The PDK used here is ASAP7 with modified .lib files: the timing, capacitance and power values were changed, while the .lef, .gds and wire RC files are unchanged. All results below are for the modified .lib, and differ from what the original PDK gives.

`src/rtl/u8f_pkg.sv`:
```
// Shared types and widths for the u8-to-float burst streamer.
package u8f_pkg;

  localparam int unsigned FLOAT_W  = 32;
  localparam int unsigned SAMPLE_W = 8;

  typedef enum logic [1:0] {IDLE, RUN, DRAIN, DONE} u8f_state_t;

  // One output buffer entry: converted word plus its last-beat flag.
  typedef struct packed {
    logic               last;
    logic [FLOAT_W-1:0] data;
  } u8f_beat_t;

endpackage

```
`src/rtl/u8_float_stream_ctrl_if.sv`:
```
// Sample-in / float-out valid-ready stream pair of the burst streamer.
interface u8_float_stream_ctrl_if;
  import u8f_pkg::*;

  logic                in_valid;
  logic                in_ready;
  logic [SAMPLE_W-1:0] in_data;
  logic                out_valid;
  logic                out_ready;
  logic [FLOAT_W-1:0]  out_data;
  logic                out_last;

  modport slave (
    input  in_valid, in_data, out_ready,
    output in_ready, out_valid, out_data, out_last
  );

  modport master (
    output in_valid, in_data, out_ready,
    input  in_ready, out_valid, out_data, out_last
  );

endinterface

```
`src/rtl/u8f_skid_buf.sv`:
```
// Two-entry valid/ready output buffer with occupancy count and synchronous flush.
module u8f_skid_buf
  import u8f_pkg::*;
(
  input  logic      clk,
  input  logic      reset_n,
  input  logic      flush,
  input  logic      push,
  input  u8f_beat_t push_data,
  input  logic      pop_ready,
  output logic      pop_valid,
  output u8f_beat_t pop_data,
  output logic [1:0] count
);

  u8f_beat_t  ent0, ent1;
  logic [1:0] cnt;
  logic       vld;
  logic       pop_c;
  logic       push_ok_c;

  assign pop_c     = vld && pop_ready;
  assign push_ok_c = push && ((cnt != 2'd2) || pop_c);

  // ent0 is always the head; it only changes when empty or on a pop.
  always_ff @(posedge clk or negedge reset_n) begin
    if (!reset_n) begin
      ent0 <= '0;
      ent1 <= '0;
      cnt  <= '0;
      vld  <= 1'b0;
    end else if (flush) begin
      cnt <= '0;
      vld <= 1'b0;
    end else begin
      case ({push_ok_c, pop_c})
        2'b10: begin
          if (cnt == 2'd0) ent0 <= push_data;
          else             ent1 <= push_data;
          cnt <= cnt + 2'd1;
          vld <= 1'b1;
        end
        2'b01: begin
          ent0 <= ent1;
          cnt  <= cnt - 2'd1;
          vld  <= (cnt == 2'd2);
        end
        2'b11: begin
          if (cnt == 2'd2) begin
            ent0 <= ent1;
            ent1 <= push_data;
          end else begin
            ent0 <= push_data;
          end
        end
        default: ;
      endcase
    end
  end

  assign pop_valid = vld;
  assign pop_data  = ent0;
  assign count     = cnt;

endmodule

```
`src/rtl/uint_to_float.sv`:
```
// Combinational 8-bit unsigned to IEEE-754 single, scaled by 1/256.
module uint_to_float (
  input  logic [7:0]  u,
  output logic [31:0] f_c
);

  logic [2:0]  msb;
  logic [7:0]  expo;
  logic [22:0] man;

  // Exponent is 127 - 8 + msb; mantissa drops the hidden leading one.
  always_comb begin
    msb = '0;
    for (int i = 0; i < 8; i++) begin
      if (u[i]) msb = 3'(i);
    end
    expo = 8'(119) + 8'(msb);
    man  = 23'(u) << (5'd23 - 5'(msb));
    f_c  = (u == '0) ? '0 : {1'b0, expo, man};
  end

endmodule

```
`src/rtl/u8_float_stream_ctrl.sv`:
```
// Moves length-bounded bursts of 8-bit samples through uint_to_float into a
// registered, backpressure-safe float stream with last, done, abort and beat count.
module u8_float_stream_ctrl
  import u8f_pkg::*;
#(
  parameter int unsigned LEN_W = 16
) (
  input  logic                   clk,
  input  logic                   reset_n,
  input  logic                   start,
  input  logic [LEN_W-1:0]       len,
  input  logic                   abort,
  u8_float_stream_ctrl_if.slave  strm,
  output logic                   busy,
  output logic                   done,
  output logic [LEN_W-1:0]       beat_cnt
);

  u8f_state_t       state, state_nxt;
  logic [LEN_W-1:0] remaining;
  logic [1:0]       buf_count;
  logic             head_valid;
  u8f_beat_t        head;
  u8f_beat_t        push_beat_c;
  logic [FLOAT_W-1:0] conv_c;
  logic             accept_c;
  logic             deliver_c;
  logic             start_ok_c;
  logic             drain_empty_c;

  // in_ready depends only on registered state, never on in_valid.
  assign strm.in_ready = (state == RUN) && (remaining != '0) && (buf_count < 2'd2);
  assign accept_c      = strm.in_valid && strm.in_ready;
  assign deliver_c     = head_valid && strm.out_ready;
  assign start_ok_c    = start && !abort;
  assign drain_empty_c = (buf_count == 2'd0) || ((buf_count == 2'd1) && deliver_c);

  uint_to_float u_conv (
    .u   (strm.in_data),
    .f_c (conv_c)
  );

  assign push_beat_c = {(remaining == LEN_W'(1)), conv_c};

  u8f_skid_buf u_buf (
    .clk       (clk),
    .reset_n   (reset_n),
    .flush     (abort),
    .push      (accept_c),
    .push_data (push_beat_c),
    .pop_ready (strm.out_ready),
    .pop_valid (head_valid),
    .pop_data  (head),
    .count     (buf_count)
  );

  assign strm.out_valid = head_valid;
  assign strm.out_data  = head.data;
  assign strm.out_last  = head.last;

  always_ff @(posedge clk or negedge reset_n) begin
    if (!reset_n) state <= IDLE;
    else          state <= state_nxt;
  end

  // Abort overrides every transition, including a same-cycle start.
  always_comb begin
    state_nxt = state;
    if (abort) begin
      state_nxt = IDLE;
    end else begin
      case (state)
        IDLE:    if (start) state_nxt = (len == '0) ? DONE : RUN;
        RUN:     if (accept_c && (remaining == LEN_W'(1))) state_nxt = DRAIN;
        DRAIN:   if (drain_empty_c) state_nxt = DONE;
        DONE:    state_nxt = IDLE;
        default: state_nxt = IDLE;
      endcase
    end
  end

  // Status flags are registered from the next state so they track state exactly.
  always_ff @(posedge clk or negedge reset_n) begin
    if (!reset_n) begin
      busy      <= 1'b0;
      done      <= 1'b0;
      remaining <= '0;
      beat_cnt  <= '0;
    end else begin
      busy <= (state_nxt != IDLE);
      done <= (state_nxt == DONE);

      if (abort)                              remaining <= '0;
      else if ((state == IDLE) && start)      remaining <= len;
      else if (accept_c)                      remaining <= remaining - LEN_W'(1);

      if ((state == IDLE) && start_ok_c)      beat_cnt <= '0;
      else if (deliver_c)                     beat_cnt <= beat_cnt + LEN_W'(1);
    end
  end

endmodule
```
`src/flat_wrapper.sv`:
```
// flat-port wrapper written by rule: the top's interface ports become plain ports
module u8_float_stream_ctrl_flat import u8f_pkg::*;
#(
  parameter int unsigned LEN_W = 16
)
  (clk, reset_n, start, len, abort, busy, done, beat_cnt, strm_in_valid, strm_in_data, strm_out_ready, strm_in_ready, strm_out_valid, strm_out_data, strm_out_last);
  u8_float_stream_ctrl_if strm_i ();
  input  logic clk;
  input  logic reset_n;
  input  logic start;
  input  logic [LEN_W-1:0] len;
  input  logic abort;
  output logic busy;
  output logic done;
  output logic [LEN_W-1:0] beat_cnt;
  input wire logic [$bits(strm_i.in_valid)-1:0] strm_in_valid;
  input wire logic [$bits(strm_i.in_data)-1:0] strm_in_data;
  input wire logic [$bits(strm_i.out_ready)-1:0] strm_out_ready;
  output wire logic [$bits(strm_i.in_ready)-1:0] strm_in_ready;
  output wire logic [$bits(strm_i.out_valid)-1:0] strm_out_valid;
  output wire logic [$bits(strm_i.out_data)-1:0] strm_out_data;
  output wire logic [$bits(strm_i.out_last)-1:0] strm_out_last;
  assign strm_i.in_valid = strm_in_valid;
  assign strm_i.in_data = strm_in_data;
  assign strm_i.out_ready = strm_out_ready;
  assign strm_in_ready = strm_i.in_ready;
  assign strm_out_valid = strm_i.out_valid;
  assign strm_out_data = strm_i.out_data;
  assign strm_out_last = strm_i.out_last;
  u8_float_stream_ctrl #(.LEN_W(LEN_W)) u_core (.clk(clk), .reset_n(reset_n), .start(start), .len(len), .abort(abort), .strm(strm_i), .busy(busy), .done(done), .beat_cnt(beat_cnt));
endmodule
```
`config.mk`:
```
export PLATFORM = asap7
export DESIGN_NAME = u8_float_stream_ctrl_flat
export DESIGN_NICKNAME = d
export VERILOG_FILES = /design/src/rtl/u8f_pkg.sv /design/src/rtl/u8_float_stream_ctrl_if.sv /design/src/rtl/u8f_skid_buf.sv /design/src/rtl/uint_to_float.sv /design/src/rtl/u8_float_stream_ctrl.sv /design/src/flat_wrapper.sv
export SDC_FILE = /design/constraint.sdc
export NUM_CORES = 1
export LEC_CHECK = 0
export BC_NLDM_LIB_FILES = /design/modified/asap7sc7p5t_AO_RVT_FF_nldm_211120.lib /design/modified/asap7sc7p5t_INVBUF_RVT_FF_nldm_220122.lib /design/modified/asap7sc7p5t_OA_RVT_FF_nldm_211120.lib /design/modified/asap7sc7p5t_SIMPLE_RVT_FF_nldm_211120.lib /design/modified/asap7sc7p5t_SEQ_RVT_FF_nldm_220123.lib
export BUFFER_PORTS_ARGS = -buffer_cell BUFx2_ASAP7_75t_R
export CAP_MARGIN = 20
export CORE_MARGIN = 2
export CORE_UTILIZATION = 35
export CORNER = BC
export DETAILED_ROUTE_END_ITERATION = 10
export GPL_TIMING_DRIVEN = 1
export MAX_ROUTING_LAYER = M5
export PLACE_DENSITY_LB_ADDON = 0.25
export SYNTH_ARGS = -nofsm -noshare
export SYNTH_HDL_FRONTEND = slang
export SYNTH_SLANG_ARGS = --single-unit
```
`constraint.sdc`:
```
# times in ps, capacitances in fF
create_clock -name clk -period 350 [get_ports clk]
set_input_delay 17.5 -clock clk [delete_from_list [all_inputs] [get_ports clk]]
set_output_delay 17.5 -clock clk [all_outputs]
set_load 0.5 [all_outputs]
```
`asap7_excerpts/config.mk`:
```
# From asap7/config.mk (excerpt)
# A value set with ?= is a default, which the design's own settings replace.
export DONT_USE_CELLS          = *x1p*_ASAP7* *xp*_ASAP7*
export DONT_USE_CELLS          += SDF* ICG*
export PLACE_DENSITY ?= 0.60
export MIN_ROUTING_LAYER       ?= M2
export MIN_CLK_ROUTING_LAYER   ?= M4
export MAX_ROUTING_LAYER       ?= M7
```
`asap7_excerpts/tech.lef`:
```
# From asap7/lef/asap7_tech_1x_201209.lef (excerpt)
LAYER M1
  TYPE ROUTING ;
  DIRECTION VERTICAL ;
  PITCH 0.036 ;
  WIDTH 0.018 ;
END M1
LAYER M2
  TYPE ROUTING ;
  DIRECTION HORIZONTAL ;
  WIDTH 0.018 ;
  PITCH 0.045 0.036 ;
END M2
LAYER M3
  TYPE ROUTING ;
  DIRECTION VERTICAL ;
  PITCH 0.036 ;
  WIDTH 0.018 ;
END M3
LAYER M4
  TYPE ROUTING ;
  DIRECTION HORIZONTAL ;
  PITCH 0.048 ;
  WIDTH 0.024 ;
END M4
LAYER M5
  TYPE ROUTING ;
  DIRECTION VERTICAL ;
  PITCH 0.048 ;
  WIDTH 0.024 ;
END M5
LAYER M6
  TYPE ROUTING ;
  DIRECTION HORIZONTAL ;
  PITCH 0.064 ;
  WIDTH 0.032 ;
END M6
LAYER M7
  TYPE ROUTING ;
  DIRECTION VERTICAL ;
  PITCH 0.064 ;
  WIDTH 0.032 ;
  TYPE ROUTING ;
  DIRECTION VERTICAL ;
END M7
# From asap7/lef/asap7sc7p5t_28_R_1x_220121a.lef (excerpt)
SITE asap7sc7p5t
  CLASS CORE ;
  SIZE 0.054 BY 0.270 ;
END asap7sc7p5t
```
`asap7_excerpts/setRC.tcl`:
```
# From asap7/setRC.tcl (excerpt)
# Resistance in kohm and capacitance in fF, per um of wire. Final timing uses extracted values instead.
set_layer_rc -layer M2 -resistance 4.62311E-02 -capacitance 1.84542E-01
set_layer_rc -layer M3 -resistance 3.63251E-02 -capacitance 1.53955E-01
set_layer_rc -layer M4 -resistance 2.03083E-02 -capacitance 1.89434E-01
set_layer_rc -layer M5 -resistance 1.93005E-02 -capacitance 1.71593E-01
set_layer_rc -layer M6 -resistance 1.18619E-02 -capacitance 1.76146E-01
set_layer_rc -layer M7 -resistance 1.25311E-02 -capacitance 1.47030E-01
set_wire_rc -signal -resistance 3.23151E-02 -capacitance 1.73323E-01
set_wire_rc -clock -resistance 5.13971E-02 -capacitance 1.44549E-01
```
`asap7_excerpts/modified/cells.lib`:
```
/* modified .lib: these are not the original PDK's values */
/* An excerpt, not the whole library; the values are the modified ones that the flow read. It holds,
   for a selection of cell families, the type with the most instances after synthesis (run 1). It
   also covers part of the worst setup path after layout (run 1). Some of that path's arcs have
   their delay table, with only the index points near the path's slews and loads. Where several
   tables fit an arc's edges, the slowest sets its delay; tables that set no delay on this path are
   left out. The other tables are samples, cut to their first index points. All files have the units
   and conditions of the first. Everything else is left out. */
/* /design/modified/asap7sc7p5t_AO_RVT_FF_nldm_211120.lib (modified) */
library (asap7sc7p5t_AO_RVT_FF_nldm_211120) {
  delay_model : table_lookup;
  capacitive_load_unit (1,ff);
  leakage_power_unit : "1pW";
  time_unit : "1ps";
  voltage_unit : "1V";
  input_threshold_pct_fall : 50;
  input_threshold_pct_rise : 50;
  nom_voltage : 0.77;
  output_threshold_pct_fall : 50;
  output_threshold_pct_rise : 50;
  slew_lower_threshold_pct_fall : 10;
  slew_lower_threshold_pct_rise : 10;
  slew_upper_threshold_pct_fall : 90;
  slew_upper_threshold_pct_rise : 90;
  lu_table_template (delay_template_7x7_x1) {
    variable_1 : input_net_transition;
    variable_2 : total_output_net_capacitance;
  }
  power_lut_template (power_template_7x7_x1) {
    variable_1 : input_transition_time;
    variable_2 : total_output_net_capacitance;
  }
  cell (AO21x1_ASAP7_75t_R) {
    area : 0.08748;
    leakage_power () {
      value : 215.7;
    }
    pin (Y) {
      direction : output;
      function : "(A1 * A2) + (B)";
      timing () {
        related_pin : "A1";
        timing_sense : positive_unate;
        timing_type : combinational;
        cell_rise (delay_template_7x7_x1) {
          index_1 ("5, 10");
          index_2 ("0.72, 1.44, 2.88");
          values ( \
            "10.2136, 12.0977, 15.4726", \
            "10.9408, 12.8281, 16.1984" \
          );
        }
      }
      internal_power () {
        related_pin : "B";
        when : "(!A1 * !A2)";
        rise_power (power_template_7x7_x1) {
          index_1 ("5, 10, 20");
          index_2 ("0.72, 1.44, 2.88");
          values ( \
            "0.231687, 0.242587, 0.252039", \
            "0.220563, 0.229531, 0.239315", \
            "0.214049, 0.222179, 0.232511" \
          );
        }
      }
    }
    pin (A1) {
      direction : input;
      capacitance : 0.613808;
    }
    pin (A2) {
      direction : input;
      capacitance : 0.627831;
    }
    pin (B) {
      direction : input;
      capacitance : 0.628118;
    }
  }
}
/* /design/modified/asap7sc7p5t_INVBUF_RVT_FF_nldm_220122.lib (modified) */
library (asap7sc7p5t_INVBUF_RVT_FF_nldm_211120) {
  lu_table_template (delay_template_7x7_x1) {
    variable_1 : input_net_transition;
    variable_2 : total_output_net_capacitance;
  }
  cell (BUFx2_ASAP7_75t_R) {
    area : 0.0729;
    leakage_power () {
      value : 169.608;
    }
    pin (Y) {
      direction : output;
      function : "A";
      timing () {
        related_pin : "A";
        timing_sense : positive_unate;
        timing_type : combinational;
        cell_rise (delay_template_7x7_x1) {
          index_1 ("5, 10, 20");
          index_2 ("1.44, 2.88");
          values ( \
            "15.7846, 18.6293", \
            "17.6812, 20.5187", \
            "21.0425, 23.8622" \
          );
        }
      }
    }
    pin (A) {
      direction : input;
      capacitance : 0.444322;
    }
  }
  cell (INVx1_ASAP7_75t_R) {
    area : 0.04374;
    leakage_power () {
      value : 43.3795;
    }
    pin (Y) {
      direction : output;
      function : "!A";
      timing () {
        related_pin : "A";
        timing_sense : negative_unate;
        timing_type : combinational;
        cell_rise (delay_template_7x7_x1) {
          index_1 ("5, 10, 20");
          index_2 ("0.72, 1.44");
          values ( \
            "6.43508, 8.88193", \
            "8.26634, 10.9655", \
            "10.8579, 14.4433" \
          );
        }
      }
    }
    pin (A) {
      direction : input;
      capacitance : 0.690553;
    }
  }
}
/* /design/modified/asap7sc7p5t_OA_RVT_FF_nldm_211120.lib (modified) */
library (asap7sc7p5t_OA_RVT_FF_nldm_211120) {
  lu_table_template (delay_template_7x7_x1) {
    variable_1 : input_net_transition;
    variable_2 : total_output_net_capacitance;
  }
  cell (OA211x2_ASAP7_75t_R) {
    area : 0.11664;
    pin (Y) {
      direction : output;
      function : "(A1 * B * C) + (A2 * B * C)";
      timing () {
        related_pin : "C";
        timing_sense : positive_unate;
        timing_type : combinational;
        when : "(A1 * A2 * B)";
        cell_fall (delay_template_7x7_x1) {
          index_1 ("20, 40, 80, 160");
          index_2 ("1.44, 2.88");
          values ( \
            "42.1757, 46.0335", \
            "51.5407, 55.4012", \
            "67.4586, 71.566", \
            "90.5668, 95.0855" \
          );
        }
      }
    }
    pin (A1) {
      direction : input;
      capacitance : 0.481638;
    }
    pin (A2) {
      direction : input;
      capacitance : 0.507673;
    }
    pin (B) {
      direction : input;
      capacitance : 0.388945;
    }
    pin (C) {
      direction : input;
      capacitance : 0.398062;
    }
  }
  cell (OA21x2_ASAP7_75t_R) {
    area : 0.10206;
    leakage_power () {
      value : 145.623;
    }
    pin (Y) {
      direction : output;
      function : "(A1 * B) + (A2 * B)";
    }
    pin (A1) {
      direction : input;
      capacitance : 0.550338;
    }
    pin (A2) {
      direction : input;
      capacitance : 0.577156;
    }
    pin (B) {
      direction : input;
      capacitance : 0.566326;
    }
  }
  cell (OA22x2_ASAP7_75t_R) {
    area : 0.1458;
    pin (Y) {
      direction : output;
      function : "(A1 * B1) + (A1 * B2) + (A2 * B1) + (A2 * B2)";
      timing () {
        related_pin : "B1";
        timing_sense : positive_unate;
        timing_type : combinational;
        when : "(A1 * A2 * !B2)";
        cell_fall (delay_template_7x7_x1) {
          index_1 ("10, 20");
          index_2 ("1.44, 2.88");
          values ( \
            "26.4294, 29.751", \
            "29.5375, 32.8308" \
          );
        }
      }
    }
    pin (A1) {
      direction : input;
      capacitance : 0.543624;
    }
    pin (A2) {
      direction : input;
      capacitance : 0.578136;
    }
    pin (B1) {
      direction : input;
      capacitance : 0.501251;
    }
    pin (B2) {
      direction : input;
      capacitance : 0.550203;
    }
  }
  cell (OAI21x1_ASAP7_75t_R) {
    area : 0.11664;
    pin (Y) {
      direction : output;
      function : "(!A1 * !A2) + (!B)";
      timing () {
        related_pin : "A2";
        timing_sense : negative_unate;
        timing_type : combinational;
        cell_rise (delay_template_7x7_x1) {
          index_1 ("20, 40");
          index_2 ("5.76, 11.52");
          values ( \
            "31.9272, 51.2296", \
            "38.0081, 57.3651" \
          );
        }
      }
    }
    pin (A1) {
      direction : input;
      capacitance : 1.1029;
    }
    pin (A2) {
      direction : input;
      capacitance : 0.960239;
    }
    pin (B) {
      direction : input;
      capacitance : 1.22721;
    }
  }
}
/* /design/modified/asap7sc7p5t_SIMPLE_RVT_FF_nldm_211120.lib (modified) */
library (asap7sc7p5t_SIMPLE_RVT_FF_nldm_250407) {
  lu_table_template (delay_template_7x7) {
    variable_1 : input_net_transition;
    variable_2 : total_output_net_capacitance;
  }
  power_lut_template (power_template_7x7) {
    variable_1 : input_transition_time;
    variable_2 : total_output_net_capacitance;
  }
  cell (AND2x2_ASAP7_75t_R) {
    area : 0.08748;
    cell_leakage_power : 145.309;
    leakage_power () {
      value : 145.309;
    }
    pin (Y) {
      direction : output;
      function : "(A * B)";
    }
    pin (A) {
      direction : input;
      capacitance : 0.469387;
    }
    pin (B) {
      direction : input;
      capacitance : 0.478919;
    }
  }
  cell (AND4x1_ASAP7_75t_R) {
    area : 0.10206;
    pin (Y) {
      direction : output;
      function : "(A * B * C * D)";
      timing () {
        related_pin : "A";
        timing_sense : positive_unate;
        timing_type : combinational;
        cell_rise (delay_template_7x7) {
          index_1 ("10, 20, 40");
          index_2 ("2.88, 5.76, 11.52");
          values ( \
            "39.9073, 51.9203, 74.1349", \
            "43.5731, 55.598, 77.8145", \
            "49.2616, 61.4863, 83.7981" \
          );
        }
      }
    }
    pin (A) {
      direction : input;
      capacitance : 0.5458;
    }
    pin (B) {
      direction : input;
      capacitance : 0.509503;
    }
    pin (C) {
      direction : input;
      capacitance : 0.508052;
    }
    pin (D) {
      direction : input;
      capacitance : 0.522946;
    }
  }
  cell (NAND2x1_ASAP7_75t_R) {
    area : 0.08748;
    cell_leakage_power : 162.841;
    leakage_power () {
      value : 162.841;
    }
    pin (Y) {
      direction : output;
      function : "(!A) + (!B)";
      timing () {
        related_pin : "A";
        timing_sense : negative_unate;
        timing_type : combinational;
        cell_fall (delay_template_7x7) {
          index_1 ("40, 80");
          index_2 ("5.76, 11.52");
          values ( \
            "26.6649, 41.2201", \
            "32.398, 49.1309" \
          );
        }
      }
      internal_power () {
        related_pin : "B";
        rise_power (power_template_7x7) {
          index_1 ("5, 10");
          index_2 ("0.72, 1.44, 2.88");
          values ( \
            "0.468776, 0.512523, 0.552551", \
            "0.427551, 0.465507, 0.509654" \
          );
        }
      }
    }
    pin (A) {
      direction : input;
      capacitance : 0.981872;
    }
    pin (B) {
      direction : input;
      capacitance : 0.9833;
    }
  }
  cell (NAND3x1_ASAP7_75t_R) {
    area : 0.16038;
    pin (Y) {
      direction : output;
      function : "(!A) + (!B) + (!C)";
      timing () {
        related_pin : "B";
        timing_sense : negative_unate;
        timing_type : combinational;
        cell_fall (delay_template_7x7) {
          index_1 ("20, 40, 80, 160");
          index_2 ("1.44, 2.88, 5.76");
          values ( \
            "12.4412, 16.4071, 23.4854", \
            "14.7455, 19.585, 27.7527", \
            "16.9263, 23.4025, 33.7091", \
            "17.7333, 26.5692, 40.4893" \
          );
        }
      }
    }
    pin (A) {
      direction : input;
      capacitance : 1.29282;
    }
    pin (B) {
      direction : input;
      capacitance : 1.25758;
    }
    pin (C) {
      direction : input;
      capacitance : 1.2134;
    }
  }
  cell (NOR2x1_ASAP7_75t_R) {
    area : 0.08748;
    cell_leakage_power : 71.5617;
    leakage_power () {
      value : 71.5617;
    }
    pin (Y) {
      direction : output;
      function : "(!A * !B)";
      timing () {
        related_pin : "A";
        timing_sense : negative_unate;
        timing_type : combinational;
        cell_rise (delay_template_7x7) {
          index_1 ("5, 10, 20");
          index_2 ("0.72, 1.44");
          values ( \
            "6.24663, 7.9858", \
            "7.36866, 9.16334", \
            "8.8142, 10.9539" \
          );
        }
      }
    }
    pin (A) {
      direction : input;
      capacitance : 0.91513;
    }
    pin (B) {
      direction : input;
      capacitance : 0.92752;
    }
  }
  cell (OR3x1_ASAP7_75t_R) {
    area : 0.08748;
    cell_leakage_power : 118.675;
    leakage_power () {
      value : 118.675;
    }
    pin (Y) {
      direction : output;
      function : "(A) + (B) + (C)";
      timing () {
        related_pin : "A";
        timing_sense : positive_unate;
        timing_type : combinational;
        cell_rise (delay_template_7x7) {
          index_1 ("5, 10, 20");
          index_2 ("0.72, 1.44, 2.88");
          values ( \
            "12.2822, 14.8413, 19.6379", \
            "14.0124, 16.5747, 21.3806", \
            "16.3757, 18.975, 23.8466" \
          );
        }
      }
    }
    pin (A) {
      direction : input;
      capacitance : 0.673306;
    }
    pin (B) {
      direction : input;
      capacitance : 0.631583;
    }
    pin (C) {
      direction : input;
      capacitance : 0.665656;
    }
  }
  cell (TIEHIx1_ASAP7_75t_R) {
    area : 0.04374;
    cell_leakage_power : 1.79888;
    leakage_power () {
      value : 1.79888;
    }
    pin (H) {
      direction : output;
      function : "1";
    }
  }
  cell (XNOR2x2_ASAP7_75t_R) {
    area : 0.16038;
    cell_leakage_power : 413.698;
    leakage_power () {
      value : 413.698;
    }
    pin (Y) {
      direction : output;
      function : "(A * B) + (!A * !B)";
      timing () {
        related_pin : "A";
        timing_sense : non_unate;
        timing_type : combinational;
        cell_rise (delay_template_7x7) {
          index_1 ("5, 10");
          index_2 ("1.44, 2.88");
          values ( \
            "23.4309, 25.9931", \
            "24.7365, 27.3048" \
          );
        }
      }
    }
    pin (A) {
      direction : input;
      capacitance : 1.14717;
    }
    pin (B) {
      direction : input;
      capacitance : 1.0752;
    }
  }
}
/* /design/modified/asap7sc7p5t_SEQ_RVT_FF_nldm_220123.lib (modified) */
library (asap7sc7p5t_SEQ_RVT_FF_nldm_220123) {
  lu_table_template (delay_template_7x7) {
    variable_1 : input_net_transition;
    variable_2 : total_output_net_capacitance;
  }
  power_lut_template (passive_power_template_7x1) {
    variable_1 : input_transition_time;
  }
  cell (DFFASRHQNx1_ASAP7_75t_R) {
    area : 0.37908;
    leakage_power () {
      value : 427.103;
    }
    pin (QN) {
      direction : output;
      function : "IQN";
      timing () {
        related_pin : "CLK";
        timing_sense : non_unate;
        timing_type : rising_edge;
        cell_rise (delay_template_7x7) {
          index_1 ("5, 10, 20");
          index_2 ("2.88, 5.76");
          values ( \
            "45.3793, 54.8637", \
            "46.8767, 56.3592", \
            "49.5303, 59.0157" \
          );
        }
      }
    }
    pin (CLK) {
      direction : input;
      capacitance : 0.452837;
      internal_power () {
        when : "(!D * !RESETN * !SETN * !QN)";
        rise_power (passive_power_template_7x1) {
          index_1 ("5, 10");
          values ( \
            "0.6021, 0.593388" \
          );
        }
      }
    }
    pin (D) {
      direction : input;
      capacitance : 0.561086;
    }
    pin (RESETN) {
      direction : input;
      capacitance : 0.722618;
    }
    pin (SETN) {
      direction : input;
      capacitance : 1.04801;
    }
    ff (IQN,IQNN) {
      clear : "!SETN";
      clocked_on : "CLK";
      next_state : "!D";
      preset : "!RESETN";
    }
  }
}
```
Results with the modified .lib:
The excerpt's cells in the synthesized netlist (run 1)
Instances and area
  DFFASRHQNx1: number 65, area 24.640 µm²
  INVx1: number 57, area 2.493 µm²
  BUFx2: number 36, area 2.624 µm²
  AO21x1: number 33, area 2.887 µm²
  NAND2x1: number 32, area 2.799 µm²
  AND2x2: number 24, area 2.100 µm²
  OA21x2: number 21, area 2.143 µm²
  XNOR2x2: number 15, area 2.406 µm²
  OR3x1: number 13, area 1.137 µm²
  OAI21x1: number 12, area 1.400 µm²
  OA211x2: number 11, area 1.283 µm²
  AND4x1: number 6, area 0.612 µm²
  OA22x2: number 4, area 0.583 µm²
  NOR2x1: number 4, area 0.350 µm²
  NAND3x1: number 2, area 0.321 µm²
  TIEHIx1: number 1, area 0.044 µm²
  other types (25): number 111, area 12.772 µm²
  all cells: number 447, area 60.594 µm²

Worst setup path after layout (run 1), arc by arc
Loads are pin plus wire capacitance. Wire resistance can move a delay away from a plain table lookup.
Start of the path
  path type: register -> register
  clock arrival at the launching flip-flop: 55.8 ps
Arc by arc
  DFFASRHQNx1: pins CLK->QN, transitions rise->rise, input wire delay 0.0 ps, input slew 18.2 ps, fanout 4, load capacitance 4.12 fF, cell delay 53.0 ps
  AND4x1: pins A->Y, transitions rise->rise, input wire delay 0.3 ps, input slew 34.9 ps, fanout 7, load capacitance 4.95 fF, cell delay 56.2 ps
  NAND3x1: pins B->Y, transitions rise->fall, input wire delay 0.9 ps, input slew 52.4 ps, fanout 5, load capacitance 3.31 fF, cell delay 22.0 ps
  OAI21x1: pins A2->Y, transitions fall->rise, input wire delay 0.3 ps, input slew 32.2 ps, fanout 10, load capacitance 7.99 fF, cell delay 42.8 ps
  NAND2x1: pins A->Y, transitions rise->fall, input wire delay 0.9 ps, input slew 72.0 ps, fanout 13, load capacitance 11.20 fF, cell delay 45.7 ps
  OA211x2: pins C->Y, transitions fall->fall, input wire delay 1.6 ps, input slew 76.5 ps, fanout 1, load capacitance 0.67 fF, cell delay 63.9 ps
  OA22x2: pins B1->Y, transitions fall->fall, input wire delay 0.1 ps, input slew 14.4 ps, fanout 1, load capacitance 0.59 fF, cell delay 25.8 ps
End of the path
  arrival: 369.2 ps
  data required time: 402.7 ps
  setup slack: 33.5 ps

Results with the modified .lib:
==> results.yml, run 1 <==
place:
  final_gp_congestion: 0.615
  dpl-instance-area_sq_um: 68.3
  port-buffer-count: 64
  dp.final_hpwl_um: 1010
floorplanning:
  initial_cell_density_of_the_core: 0.358
  fp.coreArea_sq_um: 169
  core.rowCount: 48
  io_pins: 83
  die_outline_height_um: 17.2
  chipWidth_um: 17.2
  die-area_sq_um: 294
clock_tree:
  cts.sinks: 65
  cts_inserted_buffers: 9
  htree_levels: 3
  cts_max_path_buffers: 2
  ctsRootBufferMaster: "BUFx4_ASAP7_75t_R"
  clkSlewWorstSetupHoldPaths_ps: 18
  clk_latency_worst_skew_pair_ps: 56
  tritoncts: "done"
  post_cts.repair.setup_buffers: 0
flow_run:
  max_capacitance_violation_count: 0
global_routing:
  globalRoute.totalOverflow: 0
  grt_start_max_net_pins: 66
  grt_util_all_layers: 0.0719
  grt_first_pass_wirelength_um: 2130
  grt_pass1_vias: 4195
setup_path:
  timing.critical_path.buf_inv: 0
  timing.critical_path.slowest_stage_cell: "OA211x2_ASAP7_75t_R"
  critPathMaxFanout: 13
  crit-reg2reg-launch: "u_core.remaining[8]"
  critical_path_required_ps: 403
  worstPathCellList: "AND4x1 > NAND3x1 > OAI21x1 > NAND2x1 > OA211x2 > OA22x2"
  critical_path.endpoint_type: "register"
  cp_data_arrival_time_ps: 369
  worstSetupPathType: "register to register"
  critical_path.max_stage_delay_ps: 64
  start_kind: "register"
  crit_path_start: "u_core.remaining[8]"
  cp_top_family: "compound AO/OA/AOI/OAI gates"
timing:
  finalSetupTns_ps: 0
  maxSlewViolCount: 0
  timing.slew.headroom: 0.200
  fin_crit_ps: 317
  grt_setup_unrepaired: "no"
  worst_slew_pin_slew_ps: 256
  final_min_period_over_clock_period: 0.904
  finalHoldViolCount: 0
  finClkSkew_ps: 3.38
  max_freq_ghz: 3.16
  finalSetupViolations: 0
logic_synthesis:
  synthesis.instances: 447
  synth_seq_cells: 65
  synth_area_per_cell_sq_um: 0.136
  ys_top_cells_by_area: "DFFASRHQNx1_ASAP7_75t_R 41%, AO21x1_ASAP7_75t_R 4.8%, NAND2x1_ASAP7_75t_R 4.6%"
  syn_area_sq_um: 60.6
  yosys.cell_types.count: 41
  synth.yosys.seq_area_share: 0.407
  synth_area_leader_cell: "DFFASRHQNx1_ASAP7_75t_R"
  synth_top_area_frac: 0.407
  synthesis.yosys.warnings: 1
cells_and_area:
  final_layout_size_suffix_gt1_frac: 0.350
  nets: 629
  signed_area_change_from_the_synthesized_netlist_to_the_final_layout_pct: 20.2
  final_cell_mix: "103 x BUFx2_ASAP7_75t_R, 65 x DFFASRHQNx1_ASAP7_75t_R, 65 x TIEHIx1_ASAP7_75t_R, 57 x INVx1_ASAP7_75t_R, 33 x AO21x1_ASAP7_75t_R"
  layout_commonest_cell: "BUFx2_ASAP7_75t_R"
  antenna-diode-count: 0
  design_area_sq_um: 72.9
worst_hold_path:
  worst_hold_path_type: "input port to register"
  hp-start: "len[15]"
pwr:
  pwr_density_cell_nw_per_um2: 16000
  max-vdd-ir-drop_uv: 3390
  leakage_power_nw: 73.0
outcome:
  outcome: "complete, no violations"
routing:
  via_count: 4600
  detail-route-antenna-nets: 0
  postRouteWirelength_um: 1340
  drt_iter0_markers: 142
  routed_via_density: 6.59
  firstDrtPassIters: 4
  drt_drc_violations_left: 0
  wl_per_cell_um: 1.92
## power by group
group	internal, mW	switching [mW]
combinational	0.220	0.124
sequential	0.541	0.0451
clock	0.146	0.0909
total	0.907	0.260
## routing by layer
metal | vias up | wire length, um | GRT usage
M7 | - | 0 | -
M6 | 0 | 0 | -
M5 | 0 | 72 | 0.0260
M4 | 65 | 99 | 0.0168
M3 | 257 | 629 | 0.105
M2 | 2545 | 542 | 0.123
M1 | 1733 | - | -
## path summary, 6_finish.rpt
| kind | endpoint | slack, ps | cells past startpoint |
|---|---|---|---|
| hold / removal | u_core.remaining[15] | 4 | 4 |
| setup / recovery | u_core.u_buf.pop_data[21] | 33 | 6 |
| setup reg to reg | u_core.u_buf.pop_data[21] | 33 | 6 |
| max in group asynchronous | u_core.u_buf.pop_data[16] | 287 | 1 |
| hold reg to reg | u_core.u_buf.pop_data[17] | 37 | 1 |
| min in group asynchronous | u_core.beat_cnt[7] | 9 | 1 |
## what timing repair did
action / 4_1_cts / 5_1_grt
endpoints found under the hold margin: 21 / 0
hold buffers: 39 / 0
resized for setup: 0 / 0
## synthesized netlist by cell type (all sizes together)
master and n:
AO32 9, XNOR2 17, OR3 17, OR4 7, NAND3 2, AND2 26
OA21 21, OAI22 1, OA22 4, AND3 26, TIEHI 1, AO22 5
OR2 5, DFFASRHQN 65, AOI21 19, OA211 11, AOI22 6, AOI211 5
AND5 2, OA222 1, BUF 45, NOR2 4, OR5 2, AND4 7
OAI21 12, AO21 33, AO221 4, TIELO 1, INV 57, NAND2 32
## flip-flops by register name (all words and copies together) (netlist names)
name / cells
u_core.beat_cnt: 16
u_core.remaining: 16
u_core.u_buf.ent1: 13
u_core.u_buf.pop_data: 13
u_core.state: 2
u_core.u_buf.count: 2
u_core.busy: 1
u_core.done: 1
u_core.u_buf.pop_valid: 1
## metrics by stage
step	cells	utilization	hold slack [ps]	setup slack [ps]	power, mW
final	698	0.430	4.06	33.5	1.17
after global routing	698	0.430	0.744	20.5	1.20
after CTS	698	0.430	1.66	33.1	1.17
after detailed placement	645	0.403	34.3	35.2	0.932
after global placement	645	0.403	33.6	41.2	0.930
after floorplan	528	-	0.935	84.5	0.859
## cells by family after synthesis
logic type,synth area share
buffers and inverters,0.0984
other,0.00144
AO/OA/AOI/OAI,0.245
XOR/XNOR,0.0455
flip-flops,0.407
AND/OR/NAND/NOR,0.203
## tightest hold or removal path, delay by kind of cell
kind,cells,cell delay [ps]
AO/OA/AOI/OAI,1,11
buffers and inverters,3,45
## cell type report
cell class	count	area (sq um)
Timing Repair Buffer	105	7.68
Fill cell	864	96.5
Clock buffer	12	1.59
Clock inverter	2	0.117
Tie cell	83	3.63
Tap cell	96	2.80
Multi-Input combinational cell	278	29.9
Inverter	57	2.49
Sequential cell	65	24.6
Note: power is estimated with default switching activity, not from simulation.
==> run 2: changes to the inputs <==
Settings changed: CORE_ASPECT_RATIO set to 0.75.
Results with the modified .lib:
==> run 2 against run 1 <==
Sequential cell count stayed put. Clock skew is 0.19 ps higher. First-iteration DRC count is 23% lower. Core utilization is 0.63 points higher. Maximum frequency up 1.2%. Non-clock buffer count is 6 higher. Critical path type unchanged. Largest cell class unchanged.
==> results.yml, run 2 (same netlist as run 1, synthesis figures left out) <==
timing:
  hold-worst-slack_ps: 4.00
  finalSetupViolations: 0
  finClkSkew_ps: 3.57
  max_freq_ghz: 3.20
  timing.slew.headroom: 0.638
  maxSlewViolCount: 0
  finalSetupTns_ps: 0
  final_min_period_over_clock_period: 0.893
  fin_crit_ps: 313
  setup_ws_ps: 37.4
  worst_slew_pin_slew_ps: 116
  grt_setup_unrepaired: "no"
  finalHoldViolCount: 0
pwr:
  max-vdd-ir-drop_uv: 3720
  pwr_density_cell_nw_per_um2: 16100
  leakage_power_nw: 73.8
cells_and_area:
  nets: 635
  layout_commonest_cell: "BUFx2_ASAP7_75t_R"
  final_cell_mix: "107 x BUFx2_ASAP7_75t_R, 65 x DFFASRHQNx1_ASAP7_75t_R, 65 x TIEHIx1_ASAP7_75t_R, 57 x INVx1_ASAP7_75t_R, 33 x AO21x1_ASAP7_75t_R"
  reg.largest.list: "u_core.beat_cnt (16), u_core.remaining (16)"
  final_layout_size_suffix_gt1_frac: 0.359
  design_area_sq_um: 73.1
  antenna-diode-count: 0
  signed_area_change_from_the_synthesized_netlist_to_the_final_layout_pct: 20.6
  final.fill_count: 850
clock_tree:
  ctsRootBufferMaster: "BUFx4_ASAP7_75t_R"
  cts.sinks: 65
  clkSlewWorstSetupHoldPaths_ps: 19
  tritoncts: "done"
  htree_levels: 3
  cts_inserted_buffers: 9
  clk_latency_worst_skew_pair_ps: 57
  cts_max_path_buffers: 2
place:
  port-buffer-count: 64
  detailedPlace.worstSlack_ps: 49.0
  dpl-instance-area_sq_um: 68.1
  dp.final_hpwl_um: 1030
  final_gp_congestion: 0.598
setup_path:
  critical_path.endpoint_type: "register"
  crit_path_start: "u_core.remaining[8]"
  critPathMaxFanout: 26
  worstSetupPathType: "register to register"
  cp_data_arrival_time_ps: 358
  reg2reg_slack_ps: 37
  regToRegEndpoint: "u_core.u_buf.ent1[16]"
  critical_path.endpoint: "u_core.u_buf.ent1[16]"
  crit-reg2reg-launch: "u_core.remaining[8]"
  rr_worst_depth: 9
  critical_path_required_ps: 396
  start_kind: "register"
global_routing:
  grt_util_all_layers: 0.0724
  globalRoute.totalOverflow: 0
  grt_start_max_net_pins: 42
  grt_pass1_vias: 4122
  grt_first_pass_wirelength_um: 2130
routing:
  drt_iter0_markers: 110
  detail-route-antenna-nets: 0
  wl_per_cell_um: 1.95
  firstDrtPassIters: 4
  detail_route.wirelength.m2_um: 548
  routed_via_density: 6.61
  detailroute.wirelength.m4_um: 133
  postRouteWirelength_um: 1350
  via_count: 4577
  route.m3.wl_um: 591
  drt_drc_violations_left: 0
floorplanning:
  die-area_sq_um: 295
  core.rowCount: 41
  fp.coreArea_sq_um: 167
  die_outline_height_um: 15.4
  io_pins: 83
  chipWidth_um: 19.2
  initial_cell_density_of_the_core: 0.362
worst_hold_path:
  worst_hold_path_type: "input port to async pin"
outcome:
  outcome: "complete, no violations"
flow_run:
  max_capacitance_violation_count: 0
-- run 2: cell types whose count changed in the layout (fill, tap and decap cells not counted), sizes merged --
| cell | change |
|---|---|
| BUF | +5 |
| INV | +3 |
-- run 2: layout make-up --
class	instances	area (sq um)	area share
clock buffer	11	1.46	0.0200
clock inverter	5	0.394	0.00539
inverter	57	2.49	0.0341
multi-input combinational	278	29.9	0.409
sequential	65	24.6	0.337
tap	82	2.39	0.0327
tie	83	3.63	0.0497
timing repair buffer	111	8.15	0.112
-- run 2: metal layers --
layer	global-route usage	up-vias	part of all wire
M1	-	1747	-
M2	0.133	2496	0.41
M3	0.0960	276	0.44
M4	0.0212	58	0.098
M5	0.0252	0	0.058
M6	-	0	0
M7	-	-	0
-- run 2: worst min path at each step --
stage / startpoint / end / slack (ps) / depth (start not counted)
after global routing: len[15] / u_core.remaining[15] / 0.7 / 4
after global placement: len[15] / u_core.remaining[15] / 35 / 2
final: reset_n / u_core.state[1] / 4 / 3
after floorplan: reset_n / u_core.beat_cnt[0] / 0.9 / 0
after detailed placement: len[12] / u_core.remaining[12] / 35 / 2
after CTS: len[2] / u_core.remaining[2] / 0.1 / 4
-- run 2: power breakdown --
group	leakage, nW	total [mW]	switching (mW)	internal [mW]
combinational	54.9	0.347	0.125	0.222
clock	2.74	0.244	0.0997	0.144
sequential	16.2	0.586	0.0467	0.539
-- run 2: metrics by stage --
stage | util | total power, mW | std cells
after floorplan | - | 0.859 | 528
after global placement | 0.407 | 0.931 | 633
after detailed placement | 0.407 | 0.933 | 633
after CTS | 0.436 | 1.18 | 690
after global routing | 0.436 | 1.21 | 692
final | 0.436 | 1.18 | 692
-- run 2: what timing repair did --
| item | 4_1_cts | 5_1_grt |
|---|---|---|
| setup buffers | 0 | 0 |
| gates resized for setup | 0 | 0 |
| hold buffers | 41 | 2 |
| setup endpoints to repair | 0 | 0 |
| endpoints found under the hold margin | 45 | 2 |
-- run 2: critical path, stage by stage, from the launching register on --
cell	delay (ps)
DFFASRHQNx1_ASAP7_75t_R	53
AND4x1_ASAP7_75t_R	57
NAND3x1_ASAP7_75t_R	22
OAI21x1_ASAP7_75t_R	43
OR3x1_ASAP7_75t_R	21
BUFx3_ASAP7_75t_R	39
AOI21x1_ASAP7_75t_R	10
BUFx2_ASAP7_75t_R	20
AOI21x1_ASAP7_75t_R	7
BUFx2_ASAP7_75t_R	18
==> run 3: changes to the inputs <==
Settings changed: BUFFER_PORTS_ARGS -buffer_cell BUFx2_ASAP7_75t_R to -buffer_cell BUFx3_ASAP7_75t_R.
Results with the modified .lib:
==> run 3 against run 2 <==
Wire length up 0.15%. Highest routed layer unchanged. Design area up 2.5%. First-iteration DRC count down 9.1%. Clock skew about the same. Clock power up 42%. Register-to-register slack better by 7 ps. Sequential power about the same. Via count down 1.1%. Sequential cell count unchanged. Critical endpoint is now u_core.u_buf.pop_data[23].
==> results.yml, run 3 (same netlist as run 1, synthesis figures left out) <==
floorplanning:
  chipWidth_um: 19.2
  core.rowCount: 41
  fp.coreArea_sq_um: 167
  initial_cell_density_of_the_core: 0.362
  die_outline_height_um: 15.4
  die-area_sq_um: 295
  io_pins: 83
routing:
  detail-route-antenna-nets: 0
  routed_via_density: 6.52
  drt_drc_violations_left: 0
  postRouteWirelength_um: 1350
  via_count: 4525
  firstDrtPassIters: 3
  drt_iter0_markers: 100
  wl_per_cell_um: 1.95
worst_hold_path:
  worst_hold_path_type: "input port to register"
setup_path:
  cp_data_arrival_time_ps: 349
  worstPathCellList: "AND4x1 > AND5x1 > NAND2x1 > AO32x1 > OA211x2 > AOI21x1"
  critPathMaxFanout: 15
  reg2reg_slack_ps: 45
  critical_path_required_ps: 393
  critical_path.endpoint_type: "register"
  start_kind: "register"
  critical_path.max_stage_delay_ps: 60
  timing.critical_path.slowest_stage_cell: "OA211x2_ASAP7_75t_R"
  worstSetupPathType: "register to register"
pwr:
  leakage_power_nw: 79.1
  max-vdd-ir-drop_uv: 4360
  total_power_mw: 1.30
  pwr_density_cell_nw_per_um2: 17400
cells_and_area:
  reg.largest.list: "u_core.beat_cnt (16), u_core.remaining (16)"
  final_layout_size_suffix_gt1_frac: 0.361
  signed_area_change_from_the_synthesized_netlist_to_the_final_layout_pct: 23.6
  layout_commonest_cell: "BUFx3_ASAP7_75t_R"
  final_cell_mix: "68 x BUFx3_ASAP7_75t_R, 65 x DFFASRHQNx1_ASAP7_75t_R, 65 x TIEHIx1_ASAP7_75t_R, 57 x INVx1_ASAP7_75t_R, 45 x BUFx2_ASAP7_75t_R"
  antenna-diode-count: 0
  nets: 637
timing:
  timing.slew.headroom: 0.451
  maxSlewViolCount: 0
  finalSetupViolations: 0
  finalHoldViolCount: 0
  final_min_period_over_clock_period: 0.873
  finalSetupTns_ps: 0
  fin_crit_ps: 305
  finClkSkew_ps: 3.57
  grt_setup_unrepaired: "no"
  worst_slew_pin_slew_ps: 176
  max_freq_ghz: 3.27
clock_tree:
  post_cts.repair.setup_buffers: 0
  clk_latency_worst_skew_pair_ps: 57
  ctsRootBufferMaster: "BUFx4_ASAP7_75t_R"
  htree_levels: 3
  cts_max_path_buffers: 2
  cts.sinks: 65
  tritoncts: "done"
  cts_inserted_buffers: 9
  post_cts_resize_count: 0
  postCtsHoldBufs: 44
  clkSlewWorstSetupHoldPaths_ps: 19
flow_run:
  max_capacitance_violation_count: 0
global_routing:
  grt_util_all_layers: 0.0717
  grt_start_max_net_pins: 66
  grt_pass1_vias: 4122
  globalRoute.totalOverflow: 0
  grt_first_pass_wirelength_um: 2120
place:
  port-buffer-count: 64
  dp.final_hpwl_um: 1010
  final_gp_congestion: 0.599
outcome:
  outcome: "complete, no violations"
[run 3: cell types whose count changed in the layout (fill, tap and decap cells not counted), moves of 2 or more]
cell | previous run | this run
BUFx3_ASAP7_75t_R | 4 | 68
BUFx2_ASAP7_75t_R | 107 | 45
BUFx24_ASAP7_75t_R | 1 | 3
INVx2_ASAP7_75t_R | 2 | 0
INVx4_ASAP7_75t_R | 2 | 0
[run 3: worst paths after layout]
path                                             from                         to  cells past startpoint
worst max-delay path              u_core.remaining[8]  u_core.u_buf.pop_data[23]                      6
worst min-delay path                           len[6]        u_core.remaining[6]                      4
worst max register to register    u_core.remaining[8]  u_core.u_buf.pop_data[23]                      6
worst min register to register  u_core.u_buf.ent1[23]      u_core.u_buf.ent1[23]                      1
max in group asynchronous                     reset_n      u_core.u_buf.ent1[24]                      2
min in group asynchronous                     reset_n        u_core.remaining[3]                      2
[run 3: report_power, final]
part | switching, mW | internal [mW] | total, mW
clock network | 0.0961 | 0.251 | 0.347
registers | 0.0461 | 0.540 | 0.586
logic | 0.124 | 0.243 | 0.368
total | 0.267 | 1.03 | 1.30
[run 3: through the flow]
stage	setup slack, ps	std cells	hold WS [ps]	util	cell area, sq um
global placement	54.2	633	32.7	0.412	69.0
CTS	46.4	693	0.226	0.447	74.8
detailed placement	51.2	633	33.0	0.412	69.0
finish	44.6	694	3.10	0.448	74.9
floorplan	84.5	528	0.935	-	64.1
global route	34.9	694	0.0138	0.448	74.9
[run 3: layout make-up]
cell class              instances  area [sq um]
clock buffers                  15          2.55
well taps                      82          2.39
repair buffers                113          9.23
fillers                       884          92.5
tie cells                      83          3.63
inverters                      57          2.49
clock inverters                 1        0.0729
multi-input cells             278          29.9
flip-flops and latches         65          24.6
[run 3: worst max-delay path: cells and delay by family (launching register included)]
family,cells,cell delay [ps]
AND/OR/NAND/NOR,3,121
AO/OA/AOI/OAI,3,115
flip-flops,1,53
[run 3: metal layers]
metal,part of all wire,vias to the layer above,global-route usage,routed length [um]
M1,-,1752,-,-
M2,0.41,2477,0.129,553
M3,0.44,240,0.0963,601
M7,0,-,-,0
M6,0,0,-,0
M4,0.089,56,0.0248,121
M5,0.057,0,0.0224,77
